**src/rtl/dflop_pipe.sv**
```systemverilog
// Multi-bit D-flop delay line with stall, synchronous clear, per-stage valid
// tracking, a selectable tap and a registered occupancy count.
module dflop_pipe #(
    parameter int unsigned      WIDTH     = 8,
    parameter int unsigned      DEPTH     = 4,
    parameter logic [WIDTH-1:0] RESET_VAL = '0,
    localparam int unsigned     TAP_W     = (DEPTH > 1) ? $clog2(DEPTH) : 1,
    localparam int unsigned     CNT_W     = $clog2(DEPTH + 1)
) (
    input  logic             clk,
    input  logic             rst_n,
    input  logic             en,
    input  logic             clr,
    input  logic [WIDTH-1:0] d,
    input  logic             d_valid,
    input  logic [TAP_W-1:0] tap_sel,
    output logic [WIDTH-1:0] q,
    output logic             q_valid,
    output logic [WIDTH-1:0] tap_q,
    output logic             tap_valid,
    output logic [CNT_W-1:0] fill_cnt,
    output logic             full
);

    logic [WIDTH-1:0] data_q [DEPTH];
    logic [DEPTH-1:0] valid_q;
    logic [CNT_W-1:0] fill_q;
    logic [CNT_W-1:0] fill_d;

    // Occupancy after an enabled edge: one item may enter while another leaves.
    always_comb begin
        fill_d = fill_q + CNT_W'(d_valid) - CNT_W'(valid_q[DEPTH-1]);
    end

    // Stage registers and count: async reset, then clear > advance > hold.
    always_ff @(posedge clk or negedge rst_n) begin
        if (!rst_n) begin
            for (int i = 0; i < DEPTH; i++) begin
                data_q[i]  <= RESET_VAL;
                valid_q[i] <= 1'b0;
            end
            fill_q <= '0;
        end else if (clr) begin
            for (int i = 0; i < DEPTH; i++) begin
                data_q[i]  <= RESET_VAL;
                valid_q[i] <= 1'b0;
            end
            fill_q <= '0;
        end else if (en) begin
            data_q[0]  <= d;
            valid_q[0] <= d_valid;
            for (int i = 1; i < DEPTH; i++) begin
                data_q[i]  <= data_q[i-1];
                valid_q[i] <= valid_q[i-1];
            end
            fill_q <= fill_d;
        end
    end

    // Tap mux; a select past the last stage reads as an empty reset stage.
    always_comb begin
        tap_q     = RESET_VAL;
        tap_valid = 1'b0;
        for (int i = 0; i < DEPTH; i++) begin
            if (tap_sel == TAP_W'(i)) begin
                tap_q     = data_q[i];
                tap_valid = valid_q[i];
            end
        end
    end

    // Tail stage and count are driven straight from the flops.
    always_comb begin
        q        = data_q[DEPTH-1];
        q_valid  = valid_q[DEPTH-1];
        fill_cnt = fill_q;
        full     = (fill_q == CNT_W'(DEPTH));
    end

endmodule

```
**config.mk**
```make
export PLATFORM = ihp-sg13g2
export DESIGN_NAME = dflop_pipe
export DESIGN_NICKNAME = d
export VERILOG_FILES = /design/src/rtl/dflop_pipe.sv
export SDC_FILE = /design/constraint.sdc
export NUM_CORES = 1
export LEC_CHECK = 0
export ABC_AREA = 0
export BUFFER_PORTS_ARGS = -buffer_cell sg13g2_buf_4
export CAP_MARGIN = 20
export CORE_MARGIN = 22
export CORE_UTILIZATION = 34
export CTS_CLUSTER_DIAMETER = 40
export DETAILED_ROUTE_END_ITERATION = 10
export PLACE_DENSITY = 0.56
export SLEW_MARGIN = 20
export SYNTH_ARGS = -nofsm -noshare
export SYNTH_HDL_FRONTEND = slang
export SYNTH_SLANG_ARGS = --single-unit
```
**constraint.sdc**
```tcl
create_clock -name clk -period 2.2 [get_ports clk]
set_input_delay 0.33 -clock clk [delete_from_list [all_inputs] [get_ports clk]]
set_output_delay 0.33 -clock clk [all_outputs]
set_load 0.01 [all_outputs]
```
==> results of run 1 <==
-- power by group through the flow --
stage	Clock, mW	Sequential [mW]	Combinational [mW]
2_1_floorplan	0	0.999	0.0627
3_3_place_gp	0	1.00	0.107
3_5_place_dp	0	1.00	0.107
4_1_cts	0.321	0.989	0.108
5_1_grt	0.345	0.990	0.116
6_report	0.312	0.989	0.105
-- placed cells by master (no fill, tap or decap) --
cell	count
a21oi_1	37
xor2_1	1
or3_1	1
a22oi_1	1
nor2_1	2
mux4_1	9
dfrbpq_1	39
and2_1	2
nand2_2	1
nor2_2	1
inv_1	2
mux2_1	2
nor2b_2	2
nor2b_1	1
o21ai_1	2
buf_1	23
buf_4	45
nand2_1	72
-- worst paths after layout --
kind / from / end / slack, ns
worst max-delay path: tap_sel[0] / tap_q[7] / 0.79
worst min-delay path: clr / valid_q[3] / 0.26
worst max register to register: valid_q[3] / fill_cnt[2] / 1.38
worst min register to register: data_q[16] / data_q[8] / 0.31
max in group asynchronous: rst_n / q[3] / 1.38
min in group asynchronous: rst_n / fill_cnt[0] / 0.29
-- critical path: cells and delay by family --
family   cells  cell delay (ns)
buf+inv      3             0.45
mux          1             0.31
-- layout make-up --
type / instances / area (sq um)
inverter: 1 / 5.443
clock inverter: 1 / 5.443
clock buffer: 9 / 130.6
sequential: 39 / 1911
timing repair buffer: 59 / 689.5
multi-input combinational: 134 / 1383
fill: 613 / 5830
-- layer usage --
layer	vias up	GRT usage (%)	share of wire, %
Metal5	-	0	0
Metal4	0	0	0.016
Metal3	2	7.714	49
Metal2	680	10.34	51
Metal1	787	-	-
-- stage by stage --
step	worst slack (ns)	hold slack [ns]	cells
3_5_place_dp	0.7704	0.2955	233
2_1_floorplan	1.127	0.2802	196
4_1_cts	0.7726	0.2473	243
3_3_place_gp	0.7853	0.2955	233
6_report	0.7857	0.2564	243
5_1_grt	0.7246	0.2379	243
-- flip-flops by register name (all words and copies together) (netlist names) --
register / flops
data_q: 24
q: 8
fill_cnt: 3
valid_q: 4
-- cell families after synthesis --
family | count (synthesis) | share of synthesized area [%]
and+or+nand+nor | 82 | 17.70
AOI/OAI and AO/OA | 40 | 10.34
DFF | 39 | 54.20
buffers and inverters | 23 | 6.588
muxes | 11 | 10.76
xor gates and xnor gates | 1 | 0.4117
-- synthesized netlist by cell type --
library cell  count  share of area, %
nand2_1          72                15
dfrbpq_1         39                54
a21oi_1          37               9.5
buf_1            15               3.1
mux4_1            9               9.7
buf_8             3               2.0
and2_1            2              0.51
buf_2             2              0.51
buf_4             2              0.82
mux2_1            2               1.0
nor2_1            2              0.41
nor2b_2           2              0.72
o21ai_1           2              0.51
a22oi_1           1              0.31
inv_1             1              0.15
nand2_2           1              0.31
nor2_2            1              0.31
nor2b_1           1              0.26
or3_1             1              0.36
xor2_1            1              0.41
==> metrics.md, run 1 <==
| Metric | Value |
|---|---|
| Internal Dissipation | 1.185 mW |
| WL Metal2 | 3304 um |
| Sequential power share | 70.3% |
| Max-fanout violation count | 0 |
| DRC errors left | 0 |
| IO Pins | 37 |
| Per-cell routed wire length | 26.43 um |
| DR WL Metal3 | 3117 um |
| Gr ovfl total | 0 |
| Crit-path max FO | 6 |
| Avg Cell Area, Syn | 17.99 sq um |
| CP Cell Sequence | buf_4 -> buf_1 -> mux4_1 -> buf_4 |
| Least-Margin Pin Slew | 0.2998 ns |
| Switch Pwr | 221.6 uW |
| Post-route ant nets | 0 |
| CTS tree | done |
| Sw frac | 15.75% |
| P_leak | 385.0 nW |
| Total Neg Setup Slack | 0 ns |
| Flops & latches, synth | 39 |
| PD cells | 341.0 nW/um^2 |
| Dpl cell area | 3988 sq um |
| Max Freq | 707.1 MHz |
| Syn_nets | 211 |
| Post-Route Skew | 0.003750 ns |
| Hold Buf Count CTS | 0 |
| Min Tclk post-route | 1.414 ns |
| Slowest-stage cell, CP | mux4_1 |
| Crit-path max cell delay | 0.31 ns |
| Worst Hold Depth | 2 |
| Sink Count | 39 |
| First-pass GRT wire length | 10380 um |
| Number of setup buffers added after CTS | 0 |
| Post-synthesis cell type count | 20 |
| Total Nets Final | 259 |
| Worst Path Required | 1.87 ns |
| Clock transition at the registers of the reported paths | 0.04 ns |
| Number of warnings issued by yosys | 1 |
| Chip Width | 145.8 um |
| Max clock buf depth | 2 |
| Worst Path Arrival | 1.08 ns |
| Most common cell on crit path | buf_4 |
| Crit start category | input port |
| Root Driver | buf_4 |
| Crit Path Category | in2out |
| DRT Pass-1 Iters | 4 |
| Sequential area share after synthesis | 54.20% |
| Peak supply drop | 2.759 mV |
| Std-Cell Rows | 26 |
| Die Area | 21260 sq um |
| Number of global-route vias before repair | 1622 |
| Max-Cap Viols | 0 |
| WL Metal4 | 1 um |
| RSZ-0062 raised after global routing | no |
| Post-CTS resize count | 0 |
| Worst r2r path cells | 4 |
| Hold Path Class | in2reg |
| Synthesized cell area | 3525 sq um |
| IO Port Bufs | 36 |
| Tcrit/Tclk final | 64.28% |
| Tap Count | 0 |
| Fraction of layout cells with a size suffix above 1 | 20.16% |
| Slew HR | 88.04% |
| Core box area | 9954 sq um |
| Final setup viols | 0 |
| Vias per Instance | 6.045 |
| Status | completed |
| ANT cells | 0 |
| Post-DP HPWL | 4855 um |
| Initial antenna violation count | 0 |
| Total track usage | 4.442% |
| Total Power | 1.406 mW |
| Clk network pwr share | 22.2% |
| Comb pwr share | 7.5% |
| Routed via count | 1469 |
| Cells after synthesis | 196 |
| Area grow syn2layout | 16.98% |
| Largest net degree at the start of global routing | 9 |
| Fin area | 4124 sq um |
| CTS buffer count | 9 |
| Total wire length | 6423 um |
| Clk Latency, worst-skew pair | 0.22 ns |
| Initial Util | 35.42% |
| Post-layout util | 41.43% |
| DR iter-0 viols | 74 |
| RePlAce Congestion | 0.5178 |
| H-tree Lvls | 3 |
| Die Height | 145.8 um |
| CP endpoint kind | output pin |
| Final Hold Vio Count | 0 |
| Pins Over Slew Limit | 0 |
No activity file was read; power rests on OpenSTA's default activity.
==> run 2, diff against run 1 <==
- PLACE_DENSITY: 0.56 -> 0.58
- clock period: 2.2 -> 1.3 ns (I/O delays scaled with it)
==> metrics.md, run 2 (synthesis gave the netlist of run 1 again) <==
| Metric | Value |
|---|---|
| Max FFs per register | 24 |
| Most frequent cells in the layout | 72 x nand2_1, 45 x buf_4, 39 x dfrbpq_1 |
| Area grow syn2layout | 17.91% |
| CP endpoint kind | output pin |
| Chip Width | 145.8 um |
| CTS tree | done |
| Total Nets Final | 263 |
| ANT cells | 0 |
| Hold Path Class | in2reg |
| Max Freq | 1033 MHz |
| RePlAce Congestion | 0.5119 |
| Status | completed |
| Commonest non-fill, non-tap cell in the layout | nand2_1 |
| First-pass GRT wire length | 10220 um |
| Post-layout util | 41.76% |
| Post-DP HPWL | 4807 um |
| Tcrit/Tclk final | 74.47% |
| Fraction of layout cells with a size suffix above 1 | 20.65% |
| Biggest register | data_q |
| Initial antenna violation count | 0 |
| Max clock buf depth | 2 |
| Max-fanout violation count | 0 |
| Sequential power share | 70.6% |
| Initial Util | 35.42% |
| Worst Path Arrival | 0.77 ns |
| Die Area | 21260 sq um |
| IO Port Bufs | 36 |
| Core box area | 9954 sq um |
| P_leak | 380.9 nW |
| Gr ovfl total | 0 |
| Max-Cap Viols | 0 |
| Total wire length | 6387 um |
| Number of global-route vias before repair | 1557 |
| Std-Cell Rows | 26 |
| Peak supply drop | 3.778 mV |
| CTS buffer count | 9 |
| Least-Margin Pin Slew | 0.2233 ns |
| Number of setup buffers added after CTS | 0 |
| Post-CTS resize count | 0 |
| Clk network pwr share | 21.7% |
| Pins Over Slew Limit | 0 |
| Total track usage | 4.367% |
| Final Hold Vio Count | 0 |
| Worst Path Required | 1.11 ns |
| Switch Pwr | 362.6 uW |
| Slew HR | 91.10% |
| Routed via count | 1463 |
| Vias per Instance | 5.923 |
| PD cells | 570.2 nW/um^2 |
| Hold Buf Count CTS | 0 |
| Final setup viols | 0 |
| Crit start category | flip-flop |
| Clk Latency, worst-skew pair | 0.22 ns |
| Sw frac | 15.30% |
| Min Tclk post-route | 0.9681 ns |
| DRC errors left | 0 |
| Dpl ws | 0.3483 ns |
| H-tree Lvls | 3 |
| Per-cell routed wire length | 25.86 um |
| Root Driver | buf_4 |
| Crit-path max FO | 5 |
| Comb pwr share | 7.6% |
| DR iter-0 viols | 55 |
| Largest net degree at the start of global routing | 9 |
| DRT Pass-1 Iters | 4 |
| Post-route setup slack | 0.3319 ns |
| IO Pins | 37 |
| Post-Route Skew | 0.003758 ns |
| Post-route ant nets | 0 |
| Tap Count | 0 |
| Internal Dissipation | 2.007 mW |
| Clock transition at the registers of the reported paths | 0.04 ns |
| Sink Count | 39 |
| Total Neg Setup Slack | 0 ns |
| RSZ-0062 raised after global routing | no |
| Die Height | 145.8 um |
| Crit Path Category | reg2out |
[run 2: area by class of cell]
| cell class | instances | area, sq um |
|---|---|---|
| inverters | 1 | 5.443 |
| repair buffers | 63 | 722.1 |
| flip-flops and latches | 39 | 1911 |
| fillers | 615 | 5797 |
| multi-input cells | 134 | 1383 |
| clock buffers | 9 | 130.6 |
| clock inverters | 1 | 5.443 |
[run 2: routing by layer]
layer	GRT usage, %	wire (um)
Metal5	0	0
Metal3	7.434	3102
Metal4	0	79
Metal2	10.36	3205
[run 2: final timing paths]
kind | startpoint | endpoint | slack (ns) | cells after the start
worst max-delay path | valid_q[3] | tap_valid | 0.33 | 2
worst min-delay path | clr | fill_cnt[2] | 0.13 | 2
worst max register to register | valid_q[3] | fill_cnt[2] | 0.46 | 4
worst min register to register | data_q[10] | q[2] | 0.30 | 2
max in group asynchronous | rst_n | data_q[24] | 0.84 | 2
min in group asynchronous | rst_n | fill_cnt[1] | 0.27 | 2
[run 2: through the flow]
stage | power (mW) | hold slack (ns) | std cells | cell area, sq um
global route | 2.454 | 0.1134 | 247 | 4157
floorplan | 1.797 | 0.2802 | 196 | 3525
detailed placement | 1.878 | 0.2936 | 237 | 4021
CTS | 2.396 | 0.1163 | 247 | 4157
finish | 2.370 | 0.1264 | 247 | 4157
global placement | 1.877 | 0.2928 | 237 | 4021
[run 2: power by group through the flow]
stage | clock network [mW] | logic (mW) | registers [mW]
floorplan | 0 | 0.106 | 1.69
global placement | 0 | 0.183 | 1.69
global route | 0.580 | 0.199 | 1.68
detailed placement | 0 | 0.184 | 1.69
CTS | 0.537 | 0.185 | 1.67
finish | 0.515 | 0.181 | 1.67
[run 2: worst max-delay path, cell delays in order, from the launching register on]
cell      delay (ns)
dfrbpq_1        0.24
mux4_1          0.21
buf_4           0.10
==> run 3, diff against run 2 <==
- PLACE_DENSITY: 0.58 -> 0.56
- clock period: 1.3 -> 0.9 ns (I/O delays scaled with it)
==> metrics.md, run 3 (synthesis gave the netlist of run 1 again) <==
| Metric | Value |
|---|---|
| Status | completed |
| Min Tclk post-route | 0.8558 ns |
| ANT cells | 0 |
| Final-layout fill cell count | 615 |
| Initial antenna violation count | 0 |
| Post-route ant nets | 0 |
| DRT Pass-1 Iters | 4 |
| Worst Path Required | 0.76 ns |
| DR WL Metal3 | 3026 um |
| Most frequent cells in the layout | 72 x nand2_1, 46 x buf_4, 37 x a21oi_1 |
| Core box area | 9954 sq um |
| CTS tree | done |
| Final Hold Vio Count | 0 |
| Peak supply drop | 7.736 mV |
| Max Freq | 1169 MHz |
| Post-DP HPWL | 5036 um |
| Total track usage | 4.325% |
| Clk Latency, worst-skew pair | 0.22 ns |
| IO Pins | 37 |
| Tap Count | 0 |
| Hold Startpoint | d[5] |
| Cell family with most CP delay | flip-flops |
| Slowest-stage cell, CP | dfrbpq_2 |
| RSZ-0062 raised after global routing | no |
| Slew HR | 90.74% |
| Commonest non-fill, non-tap cell in the layout | nand2_1 |
| Dpl cell area | 4099 sq um |
| Vias per Instance | 5.873 |
| Crit-path max FO | 5 |
| Per-cell routed wire length | 25.58 um |
| Worst r2r path cells | 4 |
| Initial Util | 35.42% |
| CP Buf/Inv Count | 1 |
| Post-Route Skew | 0.004252 ns |
| Worst Hold Depth | 3 |
| Final setup viols | 0 |
| Crit-path max cell delay | 0.21 ns |
| DR iter-0 viols | 51 |
| CP endpoint kind | output pin |
| Routed via count | 1480 |
| Crit start category | flip-flop |
| R2r startpoint | valid_q[3] |
| IO Port Bufs | 36 |
| Total Neg Setup Slack | 0 ns |
| Total Nets Final | 268 |
| Sink Count | 39 |
| First-pass GRT wire length | 10120 um |
| CTS buffer count | 9 |
| Fraction of layout cells with a size suffix above 1 | 27.78% |
| WHS Endpoint | data_q[29] |
| Chip Width | 145.8 um |
| Crit Path Category | reg2out |
| RePlAce Congestion | 0.5173 |
| Tcrit/Tclk final | 95.09% |
| P_leak | 377.1 nW |
| Die Area | 21260 sq um |
| Max-fanout violation count | 0 |
| Area grow syn2layout | 20.48% |
| Worst Path Arrival | 0.72 ns |
| WL Metal4 | 6 um |
| Max clock buf depth | 2 |
| Fin area | 4248 sq um |
| Max-Cap Viols | 0 |
| Hold Path Class | in2reg |
| Biggest register | data_q |
| PD cells | 811.9 nW/um^2 |
| Root Driver | buf_4 |
| Least-Margin Pin Slew | 0.2321 ns |
| FF-to-FF End | fill_cnt[2] |
| DRC errors left | 0 |
| Pins Over Slew Limit | 0 |
| Clock transition at the registers of the reported paths | 0.04 ns |
| Die Height | 145.8 um |
| WL Metal2 | 3411 um |
| Worst reg2reg setup slack | 0.11 ns |
| Number of global-route vias before repair | 1613 |
| Largest net degree at the start of global routing | 9 |
| CP Cell Sequence | mux4_1 -> buf_4 |
| Total wire length | 6445 um |
| Gr ovfl total | 0 |
| Number of setup buffers added after CTS | 0 |
| Max FFs per register | 24 |
| Std-Cell Rows | 26 |
| H-tree Lvls | 3 |
==> run 3: cell count changes in the layout (fill, tap and decap cells not counted), sizes merged <==
cell / change
buf: +5
==> run 3: power by group <==
part	internal [mW]	switching, mW	total [mW]
clock network	0.369	0.381	0.750
logic	0.148	0.129	0.277
registers	2.40	0.0234	2.42
total	2.92	0.533	3.45
==> run 3: through the flow <==
stage	power (mW)	setup slack [ns]	hold WS [ns]	utilization [%]	instances
after floorplan	2.595	0.1304	0.2320	-	196
after global placement	2.725	0.09233	0.2920	41.10	241
after detailed placement	2.728	0.06760	0.2946	41.18	242
after CTS	3.473	0.03052	0.07302	42.56	252
after global routing	3.560	0.001396	0.05673	42.67	252
final	3.449	0.04423	0.07845	42.67	252
==> run 3: timing repair <==
item / 4_1_cts / 5_1_grt
hold buffers: 0 / 0
gates resized for setup: 1 / 6
setup endpoints to repair: 1 / 5
==> run 3: worst register-to-register path, delay by kind of cell (launching register included) <==
kind / cells / stage delay, ns
AO/OA/AOI/OAI: 2 / 0.17
flip-flops: 1 / 0.22
AND/OR/NAND/NOR: 2 / 0.28
==> run 3: per-layer routing <==
metal	GRT usage (%)	vias to the layer above	share of wire, %
Metal1	-	801	-
Metal2	10.31	672	53
Metal3	7.319	7	47
Metal4	0	0	0.093
Metal5	0	-	0
==> run 3: layout make-up <==
class	count	area (sq um)	area share, %
clock buffers	9	130.6	3.076
clock inverters	1	5.443	0.1282
inverters	1	5.443	0.1282
multi-input cells	134	1383	32.55
flip-flops and latches	39	1923	45.28
repair buffers	68	800.2	18.84
==> run 3: worst max-delay path by stage <==
stage / start / end / cells after the start
2_1_floorplan: valid_q[3] / fill_cnt[2] / 4
3_3_place_gp: valid_q[3] / fill_cnt[2] / 4
3_5_place_dp: valid_q[3] / fill_cnt[2] / 4
4_1_cts: valid_q[3] / tap_valid / 2
5_1_grt: q[4] / tap_q[4] / 2
6_report: valid_q[3] / tap_valid / 2
